===== src/rtl/his_reader_fsm_pkg.sv =====
// Shared definitions for the histogram readout path.
//   - default geometry (bin address width, pixels per bank, count width)
//   - readout state encoding
//   - address width helper: AW = log2(PIXEL_NUM) + NB
package his_reader_fsm_pkg;

  localparam int NB_DEF        = 4;
  localparam int PIXEL_NUM_DEF = 4;
  localparam int CW_DEF        = 8;

  typedef enum logic [1:0] {
    ST_IDLE = 2'd0,
    ST_RD   = 2'd1,
    ST_OUT  = 2'd2,
    ST_PK   = 2'd3
  } rd_state_e;

  function automatic int addr_w(input int nb, input int pixel_num);
    return $clog2(pixel_num) + nb;
  endfunction

endpackage


===== src/rtl/his_peak_tracker.sv =====
// Running per-pixel peak of the histogram bins seen so far.
// Ports:
//   clk        clock
//   clear      synchronous clear of the tracked peak (bin 0, count 0)
//   update     present bin/count is a newly captured bin
//   bin        bin index of the captured bin
//   count      count of the captured bin
//   peak_bin   bin index of the current peak
//   peak_count count of the current peak
module his_peak_tracker #(
  parameter int NB = 4,
  parameter int CW = 8
) (
  input  logic          clk,
  input  logic          clear,
  input  logic          update,
  input  logic [NB-1:0] bin,
  input  logic [CW-1:0] count,
  output logic [NB-1:0] peak_bin,
  output logic [CW-1:0] peak_count
);

  logic [NB-1:0] peak_bin_q;
  logic [CW-1:0] peak_count_q;

  // Strict greater-than: bins arrive in ascending order, so a tie keeps the
  // lowest bin, and an all-zero pixel never moves off bin 0 / count 0.
  always_ff @(posedge clk) begin
    if (clear) begin
      peak_bin_q   <= '0;
      peak_count_q <= '0;
    end else if (update && (count > peak_count_q)) begin
      peak_bin_q   <= bin;
      peak_count_q <= count;
    end
  end

  assign peak_bin   = peak_bin_q;
  assign peak_count = peak_count_q;

endmodule


===== src/rtl/his_reader_fsm.sv =====
// Histogram bank reader: on bank_ready, walks every pixel/bin of the
// completed bank in an external RAM, streams each bin out with valid/ready
// handshaking, clears each bin as it is read, and reports the per-pixel peak.
// Ports:
//   clk, res                 clock, synchronous active-high reset
//   bank_ready, bank_sel     completed-bank pulse and its bank index
//   ram_rd_en/bank/addr      RAM read request (addr = pixel*BIN_NUM + bin)
//   ram_rd_data              RAM read data, one cycle after ram_rd_en
//   ram_clr_en/addr          write-zero to the bank given by ram_rd_bank
//   out_valid/ready          bin stream handshake
//   out_pixel/bin/count/last bin stream payload (last = final bin of pixel)
//   peak_valid/pixel/bin/count  one-cycle per-pixel peak report
//   busy                     readout in progress
//   overrun                  sticky: bank_ready arrived while busy
module his_reader_fsm
  import his_reader_fsm_pkg::*;
#(
  parameter  int NB        = NB_DEF,
  parameter  int PIXEL_NUM = PIXEL_NUM_DEF,
  parameter  int CW        = CW_DEF,
  localparam int PW        = $clog2(PIXEL_NUM),
  localparam int AW        = addr_w(NB, PIXEL_NUM)
) (
  input  logic          clk,
  input  logic          res,
  input  logic          bank_ready,
  input  logic          bank_sel,
  output logic          ram_rd_en,
  output logic          ram_rd_bank,
  output logic [AW-1:0] ram_rd_addr,
  input  logic [CW-1:0] ram_rd_data,
  output logic          ram_clr_en,
  output logic [AW-1:0] ram_clr_addr,
  output logic          out_valid,
  input  logic          out_ready,
  output logic [PW-1:0] out_pixel,
  output logic [NB-1:0] out_bin,
  output logic [CW-1:0] out_count,
  output logic          out_last,
  output logic          peak_valid,
  output logic [PW-1:0] peak_pixel,
  output logic [NB-1:0] peak_bin,
  output logic [CW-1:0] peak_count,
  output logic          busy,
  output logic          overrun
);

  localparam logic [NB-1:0] BIN_MAX = '1;
  localparam logic [PW-1:0] PIX_MAX = PW'(PIXEL_NUM - 1);

  rd_state_e     state_q, state_d;
  logic          bank_q, bank_d;
  logic [PW-1:0] pixel_q, pixel_d;
  logic [NB-1:0] bin_q, bin_d;
  // cap_q marks the first OUT cycle: the RAM word is on ram_rd_data right
  // now, so it is forwarded to out_count and registered at the same edge.
  // This keeps the rate at one bin per RD+OUT pair.
  logic          cap_q, cap_d;
  logic [CW-1:0] count_q, count_d;
  logic          overrun_q, overrun_d;
  logic          trk_clear;
  logic [NB-1:0] trk_bin;
  logic [CW-1:0] trk_count;

  // State register
  always_ff @(posedge clk) begin
    if (res) begin
      state_q   <= ST_IDLE;
      bank_q    <= 1'b0;
      pixel_q   <= '0;
      bin_q     <= '0;
      cap_q     <= 1'b0;
      count_q   <= '0;
      overrun_q <= 1'b0;
    end else begin
      state_q   <= state_d;
      bank_q    <= bank_d;
      pixel_q   <= pixel_d;
      bin_q     <= bin_d;
      cap_q     <= cap_d;
      count_q   <= count_d;
      overrun_q <= overrun_d;
    end
  end

  // Next-state logic
  always_comb begin
    state_d   = state_q;
    bank_d    = bank_q;
    pixel_d   = pixel_q;
    bin_d     = bin_q;
    cap_d     = 1'b0;
    count_d   = cap_q ? ram_rd_data : count_q;
    overrun_d = overrun_q | (bank_ready && (state_q != ST_IDLE));
    trk_clear = 1'b0;
    case (state_q)
      ST_IDLE: begin
        if (bank_ready) begin
          bank_d    = bank_sel;
          pixel_d   = '0;
          bin_d     = '0;
          trk_clear = 1'b1;
          state_d   = ST_RD;
        end
      end
      ST_RD: begin
        cap_d   = 1'b1;
        state_d = ST_OUT;
      end
      ST_OUT: begin
        if (out_ready) begin
          if (bin_q == BIN_MAX) begin
            state_d = ST_PK;
          end else begin
            bin_d   = bin_q + NB'(1);
            state_d = ST_RD;
          end
        end
      end
      ST_PK: begin
        trk_clear = 1'b1;
        if (pixel_q == PIX_MAX) begin
          state_d = ST_IDLE;
        end else begin
          pixel_d = pixel_q + PW'(1);
          bin_d   = '0;
          state_d = ST_RD;
        end
      end
      default: state_d = ST_IDLE;
    endcase
  end

  his_peak_tracker #(
    .NB (NB),
    .CW (CW)
  ) u_peak (
    .clk        (clk),
    .clear      (res | trk_clear),
    .update     (cap_q),
    .bin        (bin_q),
    .count      (ram_rd_data),
    .peak_bin   (trk_bin),
    .peak_count (trk_count)
  );

  // Output logic
  always_comb begin
    busy         = (state_q != ST_IDLE);
    overrun      = overrun_q;
    ram_rd_en    = (state_q == ST_RD);
    ram_rd_bank  = bank_q;
    ram_rd_addr  = {pixel_q, bin_q};
    ram_clr_en   = cap_q;
    ram_clr_addr = {pixel_q, bin_q};
    out_valid    = (state_q == ST_OUT);
    out_pixel    = pixel_q;
    out_bin      = bin_q;
    out_count    = cap_q ? ram_rd_data : count_q;
    out_last     = (state_q == ST_OUT) && (bin_q == BIN_MAX);
    peak_valid   = (state_q == ST_PK);
    peak_pixel   = pixel_q;
    peak_bin     = trk_bin;
    peak_count   = trk_count;
  end

endmodule


===== config.mk =====
export PLATFORM = asap7
export DESIGN_NAME = his_reader_fsm
export DESIGN_NICKNAME = d
export VERILOG_FILES = /design/src/rtl/his_reader_fsm_pkg.sv /design/src/rtl/his_peak_tracker.sv /design/src/rtl/his_reader_fsm.sv
export SDC_FILE = /design/constraint.sdc
export NUM_CORES = 1
export LEC_CHECK = 0
export ABC_AREA = 1
export ABC_CLOCK_PERIOD_IN_PS = 290
export BUFFER_PORTS_ARGS = -buffer_cell BUFx4_ASAP7_75t_R
export CORE_UTILIZATION = 54
export CORNER = TC
export DETAILED_ROUTE_END_ITERATION = 10
export PLACE_DENSITY = 0.91
export SETUP_SLACK_MARGIN = 40.0
export SLEW_MARGIN = 20
export SYNTH_ARGS = -nofsm -noshare
export SYNTH_HDL_FRONTEND = slang
export SYNTH_SLANG_ARGS = --single-unit

===== constraint.sdc =====
# times in ps, capacitances in fF
create_clock -name clk -period 290 [get_ports clk]
set_input_delay 87 -clock clk [delete_from_list [all_inputs] [get_ports clk]]
set_output_delay 87 -clock clk [all_outputs]
set_load 0.5 [all_outputs]

==> results of run 1 <==
repair_timing:
| item | CTS | global route |
|---|---|---|
| pin swaps | 17 | 9 |
| gates cloned | 3 | 0 |
| endpoints found under the setup margin | 50 | 56 |
| setup buffers | 29 | 19 |
| gates resized for setup | 72 | 12 |
worst paths after layout:
path / to / slack (ps) / depth (start not counted)
worst min-delay path: out_bin[2] / 52 / 2
worst min register to register: u_peak.peak_bin[2] / 64 / 3
worst max-delay path: out_count[1] / -15 / 4
worst max register to register: u_peak.peak_count[6] / 16 / 9
cell usage in the layout (no fill, tap or decap), types with 4 or more instances in the layout:
cell	netlist	final
INVx1	31	20
NAND2x2	1	4
BUFx3	4	52
OAI21x1	21	21
DFFHQNx1	31	29
NAND2x1	19	16
OR3x1	4	4
XOR2x2	5	5
BUFx4	0	31
BUFx2	18	7
BUFx6f	3	32
AND2x2	12	12
BUFx4f	0	11
XNOR2x2	5	5
AOI21x1	22	22
INVx2	5	16
AO21x1	15	14
NAND3x1	12	12
NOR2x1	21	19
registers in the layout (all words and copies together) (netlist names):
name	count
out_bin	4
state_q	2
out_pixel	2
overrun	1
ram_clr_en	1
ram_rd_bank	1
u_peak.peak_count	8
count_q	8
u_peak.peak_bin	4
power breakdown:
| part | internal [mW] | switching (mW) |
|---|---|---|
| clock network | 0.0386 | 0.0439 |
| logic | 0.0568 | 0.0552 |
| registers | 0.134 | 0.00394 |
| total | 0.229 | 0.103 |
routing by layer:
layer  part of all wire  wire length (um)  track usage  vias to the layer above
M7                    0                 0            0                        -
M6                    0                 0            0                        0
M5                0.038                27       0.0278                        0
M4                0.080                57       0.0367                       37
M3                 0.55               391        0.209                      144
M2                 0.33               237        0.182                     1344
M1                    -                 -            -                      984
cells by family (layout without fill, tap and decap cells):
logic type                Yosys count  in the layout  share of synthesized area
and+or+nand+nor                    78             78                      0.277
AOI/OAI and AO/OA                  64             64                      0.231
buffers and inverters              63            173                      0.135
DFF                                31             31                      0.299
xor gates and xnor gates           11             11                     0.0587
worst reg2reg max path, stage by stage, from the launching register on:
cell,delay [ps]
DFFHQNx1,72
BUFx3,31
BUFx6f,18
NAND2x2,11
BUFx3,20
BUFx6f,17
NOR2x2,10
OR3x1,40
BUFx6f,28
AOI21x1,15
final cells by class:
cell class	instances	area, um^2
Clock buffer	8	0.714
Fill cell	223	9.78
Inverter	37	1.91
Multi-Input combinational cell	153	17.5
Sequential cell	31	9.07
Tap cell	54	1.57
Timing Repair Buffer	126	13.7
Timing Repair inverter	2	0.131
per-stage QoR:
| step | setup slack (ps) | util | cells | hold WS (ps) |
|---|---|---|---|---|
| 6_report | -15.0 | 0.820 | 411 | 52.0 |
| 5_1_grt | -20.2 | 0.820 | 411 | 50.5 |
| 4_1_cts | -12.3 | 0.785 | 392 | 52.3 |
| 3_5_place_dp | -1.31 | 0.688 | 352 | 65.7 |
| 3_3_place_gp | 2.23 | 0.688 | 352 | 64.4 |
| 2_1_floorplan | 8.66 | - | 247 | 62.4 |
==> results.yml, run 1 <==
clock_tree:
  cts_tree: "built"
  clock_path_buffers: 2
  htreeDepth: 2
  clk_pin_slew_ps: 31
  clock-root-buffer: "BUFx2"
  cts-hold-fix-buffers: 0
  cts_sinks: 31
  numCtsBuffers: 5
  clock_latency_ps: 52
layout:
  drive_gt1_frac: 0.541
  fin_nets: 369
  design_area_um2: 44.5
  n_antenna_cell: 0
  area_delta_synth_final_pct: 47.1
timing:
  fin_ws_ps: -15.0
  period_share: 1.05
  setup_viol: 9
  rsz0062_at_grt: "yes"
  fin_skew_ps: 5.24
  drv_slew: 0
  max_slew_margin: 0.841
  tightest_slew_ps: 50.8
  fmax_ghz: 3.28
  setup-tns-final_ps: -105
  final_hold_viol_count: 0
  min_period_ps: 305
critical_path:
  critPathArrivalTime_ps: 218
  crit_fanout: 5
  crit_family: "flip-flops"
  path_class: "reg -> out"
  crit_start: "ram_clr_en"
  worstSetupEndpointType: "output pin"
  path_buf_inv: 2
  worstSetupStartpointType: "flip-flop"
  cpPeakStageDelay_ps: 82
  critPathSlowestCell: "DFFHQNx2"
  critical_path_required_ps: 203
  cp_cell_sequence: "INVx4, NOR2x1, AO21x1, BUFx4f"
  r2r_start: "state_q[1]"
die:
  rows: 27
  dieArea_um2: 90.0
  coreArea_um2: 54.3
  io_pins: 61
  die_w_um: 9.49
  start_util: 0.557
  die_h_um: 9.49
placed_design:
  place_hpwl_um: 445
  place.gp.congestion: 0.516
  dpl_cell_area_um2: 37.4
  port_buffers: 60
drt:
  drc: 0
  drtIter0Drc: 20
  ant_nets: 0
  via_count: 2509
  drt_wl_total_um: 713
  firstDrtPassIters: 2
  wire_per_inst_um: 1.73
  vias_per_cell: 6.10
job:
  maxCapViolCount: 0
grt:
  track_usage: 0.0946
  grt_max_degree: 11
  grt_pass1_wl_mm: 1.08
  overflow: 0
  first_global_vias: 2368
yosys:
  synthTopCellsByCount: "DFFHQNx1, INVx1, AOI21x1, NOR2x1, OAI21x1"
  synth.largest_area_cell: "DFFHQNx1"
  synthTopCellsByArea: "DFFHQNx1, AOI21x1, OAI21x1"
  synth_area_um2: 30.3
  dominantRegCellSynth: "DFFHQNx1"
  synth_cell_type_count: 28
  syn_inst: 247
  ys_warn_count: 1
  synth_top_area_share: 0.299
  seq_area_frac_synth: 0.299
  synth_fp_nets: 260
  synth_async_sr_flop_share: 0
  avgSynthCellArea_um2: 0.123
  ys_seq_elements: 31
worst_hold_path:
  hold_start: "res"
  worstHoldPathType: "in -> reg"
pwr:
  vdd_drop_max_mv: 2.35
  powerDensity_mw_per_mm2: 7450
  p_leak_nw: 53.5
  power.total_uw: 332
run_status:
  status: "complete, but fails checks"
  violations: "setup timing"
(Power assumes the default switching activity.)
==> run 2, diff against run 1 <==
Settings changed: CORE_MARGIN set to 1, SETUP_SLACK_MARGIN 40.0 to 15.0.
==> run 2 against run 1 <==
Effect of this change:
- the run still ends with setup timing unresolved
- critical path depth unchanged
- global-route usage down 1.1 points
- worst setup slack better by 2.8 ps
- core utilization decreased by 7.1 points
- worst hold slack gained 2.1 ps
- non-clock buffer count shrank 31
- via count is 9.7% lower
- maximum frequency grew 0.93%
- flip-flop and latch count stayed put
- clock-buffer cell count is the same
- critical path type unchanged
- largest cell class unchanged
- highest routed layer unchanged
==> results.yml, run 2 (synthesis gave the netlist of run 1 again) <==
layout:
  final_cell_mix: "BUFx4, DFFHQNx1, INVx1, BUFx3, AOI21x1"
  n_antenna_cell: 0
  drive_gt1_frac: 0.469
  utilization: 0.749
  final_common_cell: "BUFx4"
  area_delta_synth_final_pct: 34.3
  design_area_um2: 40.7
  fill_cells: 258
  fin_nets: 338
clock_tree:
  clk_pin_slew_ps: 29
  clock_path_buffers: 2
  numCtsBuffers: 5
  htreeDepth: 2
  cts_sinks: 31
  clock-root-buffer: "BUFx2"
  clock_latency_ps: 51
  cts_tree: "built"
timing:
  final_hold_viol_count: 0
  tightest_slew_ps: 60.7
  rsz0062_at_grt: "yes"
  min_period_ps: 302
  drv_slew: 0
  period_share: 1.04
  setup_viol: 8
  fin_skew_ps: 4.88
  max_slew_margin: 0.810
  fmax_ghz: 3.31
  fin_ws_ps: -12.2
die:
  coreArea_um2: 54.3
  die_w_um: 9.49
  rows: 27
  start_util: 0.557
  die_h_um: 9.49
  io_pins: 61
  dieArea_um2: 90.0
grt:
  track_usage: 0.0834
  first_global_vias: 2193
  overflow: 0
  grt_pass1_wl_um: 954
  grt_max_degree: 13
drt:
  drtIter0Drc: 37
  ant_nets: 0
  via_count: 2265
  drt_wl_total_um: 591
  drc: 0
  wire_per_inst_um: 1.56
  firstDrtPassIters: 5
  vias_per_cell: 5.96
critical_path:
  r2r-end: "u_peak.peak_bin[0]"
  worstSetupEndpointType: "output pin"
  critical_path_required_ps: 203
  path_class: "reg -> out"
  crit_start: "ram_clr_en"
  reg2reg_depth: 8
  critPathArrivalTime_ps: 215
  r2r_start: "state_q[1]"
  crit_fanout: 5
  rrSetupSlack_ps: 27
  worstSetupStartpointType: "flip-flop"
  cp-endpoint: "out_count[1]"
pwr:
  p_leak_nw: 43.5
  vdd_drop_max_mv: 2.42
  powerDensity_mw_per_mm2: 7870
run_status:
  violations: "setup timing"
  status: "complete, but fails checks"
job:
  maxCapViolCount: 0
placed_design:
  place_hpwl_um: 445
  dpl_cell_area_um2: 37.4
  place.gp.congestion: 0.516
  port_buffers: 60
worst_hold_path:
  worstHoldPathType: "in -> reg"
==> run 2: cell count changes in the layout (fill, tap and decap cells not counted), sizes merged <==
| cell | before | now |
|---|---|---|
| BUF | 134 | 103 |
==> run 2: final cells by class <==
type / instances / area [um^2] / share of cell area
Timing Repair Buffer: 95 / 9.87 / 0.243
Timing Repair inverter: 2 / 0.131 / 0.00323
Multi-Input combinational cell: 153 / 17.5 / 0.430
Sequential cell: 31 / 9.07 / 0.223
Tap cell: 54 / 1.57 / 0.0387
Inverter: 37 / 1.81 / 0.0444
Clock buffer: 8 / 0.714 / 0.0176
==> run 2: worst min-delay path by stage <==
stage | cells past startpoint | to | slack (ps) | from
6_report | 2 | out_bin[2] | 54 | res
5_1_grt | 2 | out_bin[2] | 52 | res
4_1_cts | 2 | out_bin[1] | 52 | res
3_5_place_dp | 3 | u_peak.peak_bin[2] | 66 | u_peak.peak_bin[2]
3_3_place_gp | 3 | u_peak.peak_bin[0] | 64 | u_peak.peak_bin[0]
2_1_floorplan | 3 | u_peak.peak_bin[3] | 62 | u_peak.peak_bin[3]
==> run 2: timing repair <==
| action | in CTS | in global routing |
|---|---|---|
| endpoints found under the hold margin | 0 | 0 |
| endpoints found under the setup margin | 20 | 32 |
| pin swaps | 3 | 4 |
| gates resized for setup | 24 | 9 |
| setup buffers | 8 | 10 |
| gates cloned | 2 | 0 |
| hold buffers | 0 | 0 |
==> run 2: worst max-delay path, cell delays in order, from the launching register on <==
cell and delay [ps]:
DFFHQNx2 82, INVx4 21, NOR2x1 12, AO21x1 28, BUFx4f 21
==> run 2: stage by stage <==
step	total power, mW	std cells	hold slack, ps	TNS, ps	setup WS, ps
2_1_floorplan	0.204	247	62.4	0	8.66
6_report	0.320	380	54.1	-85.0	-12.2
5_1_grt	0.328	380	52.1	-156	-20.4
3_3_place_gp	0.230	352	64.4	0	2.23
3_5_place_dp	0.231	352	65.7	-1.44	-1.31
4_1_cts	0.316	370	52.4	-97.4	-12.3
==> run 2: layer usage <==
layer  global-route usage  vias to the layer above  wire [um]  part of all wire
M6                      0                        0          0                 0
M4                 0.0404                       38         54             0.091
M5                 0.0274                        0         27             0.046
M1                      -                      921          -                 -
M7                      0                        -          0                 0
M2                  0.157                     1195        204              0.35
M3                  0.179                      111        305              0.52
==> run 2: report_power, final <==
group	internal, mW	switching, mW
Clock	0.0386	0.0431
Combinational	0.0497	0.0509
Sequential	0.134	0.00434
Total	0.222	0.0982
==> run 3, diff against run 2 <==
Settings changed: PLACE_DENSITY 0.91 to 0.83, TNS_END_PERCENT set to 10.
==> run 3 against run 2 <==
Effect of this change:
- the run still ends with setup timing unresolved
- worst setup slack better by 1.1 ps
- critical path type unchanged
- worst hold slack worse by 0.72 ps
- critical endpoint is now out_count[6]
- wire length shrank 7.4%
- sequential share of layout area increased by 0.63 points
- largest power group unchanged
- cell count is 3.2% lower
- combinational power shrank 6%
==> results.yml, run 3 (synthesis gave the netlist of run 1 again) <==
timing:
  rsz0062_at_grt: "yes"
  max_slew_margin: 0.723
  setup-tns-final_ps: -80.5
  setup_viol: 9
  drv_slew: 0
  fin_skew_ps: 3.81
  period_share: 1.04
  fmax_ghz: 3.32
  fin_ws_ps: -11.1
  tightest_slew_ps: 88.6
  final_hold_viol_count: 0
  min_period_ps: 301
layout:
  fin_nets: 326
  final_common_cell: "BUFx4"
  drive_gt1_frac: 0.449
  area_delta_synth_final_pct: 30.6
  final_cell_mix: "BUFx4, DFFHQNx1, INVx1, AOI21x1, OAI21x1"
  n_antenna_cell: 0
placed_design:
  dpl_worst_slack_ps: 2.05
  port_buffers: 60
  place_hpwl_um: 431
  place.gp.congestion: 0.539
run_status:
  status: "complete, but fails checks"
  violations: "setup timing"
drt:
  firstDrtPassIters: 4
  drt_wl_total_um: 547
  vias_per_cell: 5.96
  drc: 0
  drtIter0Drc: 25
  wire_per_inst_um: 1.49
  ant_nets: 0
  via_count: 2193
pwr:
  power.total_uw: 309
  powerDensity_mw_per_mm2: 7810
  vdd_drop_max_mv: 2.07
  p_leak_nw: 41.5
critical_path:
  critPathSlowestCell: "DFFHQNx2"
  path_buf_inv: 2
  cpPeakStageDelay_ps: 82
  path_class: "reg -> out"
  cp_cell_sequence: "INVx4, NOR2x1, AO21x1, BUFx4f"
  critPathArrivalTime_ps: 214
  crit_fanout: 5
  critical_path_required_ps: 203
  worstSetupEndpointType: "output pin"
  crit_family: "flip-flops"
  worstSetupStartpointType: "flip-flop"
die:
  rows: 27
  start_util: 0.557
  die_w_um: 9.49
  dieArea_um2: 90.0
  coreArea_um2: 54.3
  die_h_um: 9.49
  io_pins: 61
clock_tree:
  cts_sinks: 31
  htreeDepth: 2
  clock_latency_ps: 51
  cts_tree: "built"
  clock_path_buffers: 2
  clock-root-buffer: "BUFx2"
  numCtsBuffers: 5
  clk_pin_slew_ps: 29
grt:
  grt_max_degree: 16
  overflow: 0
  track_usage: 0.0768
  grt_pass1_wl_um: 886
  first_global_vias: 2096
worst_hold_path:
  worstHoldPathType: "in -> reg"
job:
  maxCapViolCount: 0
run 3: power by group:
part	switching [mW]	internal (mW)	total [mW]
combinational	0.0486	0.0461	0.0947
clock	0.0429	0.0334	0.0762
sequential	0.00448	0.134	0.138
total	0.0959	0.213	0.309
run 3: final cells by class:
cell class | count | area, um^2
clock buffers | 8 | 0.671
multi-input cells | 153 | 17.5
well taps | 54 | 1.57
repair buffers | 83 | 8.84
flip-flops and latches | 31 | 9.07
repair inverters | 2 | 0.131
fillers | 295 | 14.8
inverters | 37 | 1.82
run 3: timing repair:
action,CTS,global route
setup buffers,7,1
hold buffers,0,0
setup endpoints to repair,21,18
cloned,2,0
resized for setup,17,11
pin swaps,1,3
run 3: worst paths after layout:
check	start	to	slack (ps)	depth (start not counted)
max	ram_clr_en	out_count[6]	-11	4
min	res	out_bin[1]	53	2
max reg2reg	u_peak.peak_count[7]	u_peak.peak_bin[3]	38	8
min reg2reg	u_peak.peak_bin[0]	u_peak.peak_bin[0]	63	3
run 3: routing by layer:
layer | up-vias | GRT usage | routed length [um]
M7 | - | 0 | 0
M6 | 0 | 0 | 0
M5 | 0 | 0.0254 | 26
M4 | 37 | 0.0372 | 51
M3 | 105 | 0.155 | 269
M2 | 1154 | 0.156 | 199
M1 | 897 | - | -
run 3: metrics by stage:
stage | util | hold WS, ps | instance area, um^2 | std cells
final | 0.728 | 53.4 | 39.6 | 368
after CTS | 0.720 | 52.1 | 39.1 | 367
after floorplan | - | 62.4 | 30.3 | 247
after detailed placement | 0.688 | 64.4 | 37.4 | 350
after global placement | 0.688 | 63.7 | 37.4 | 350
after global routing | 0.728 | 51.8 | 39.6 | 368
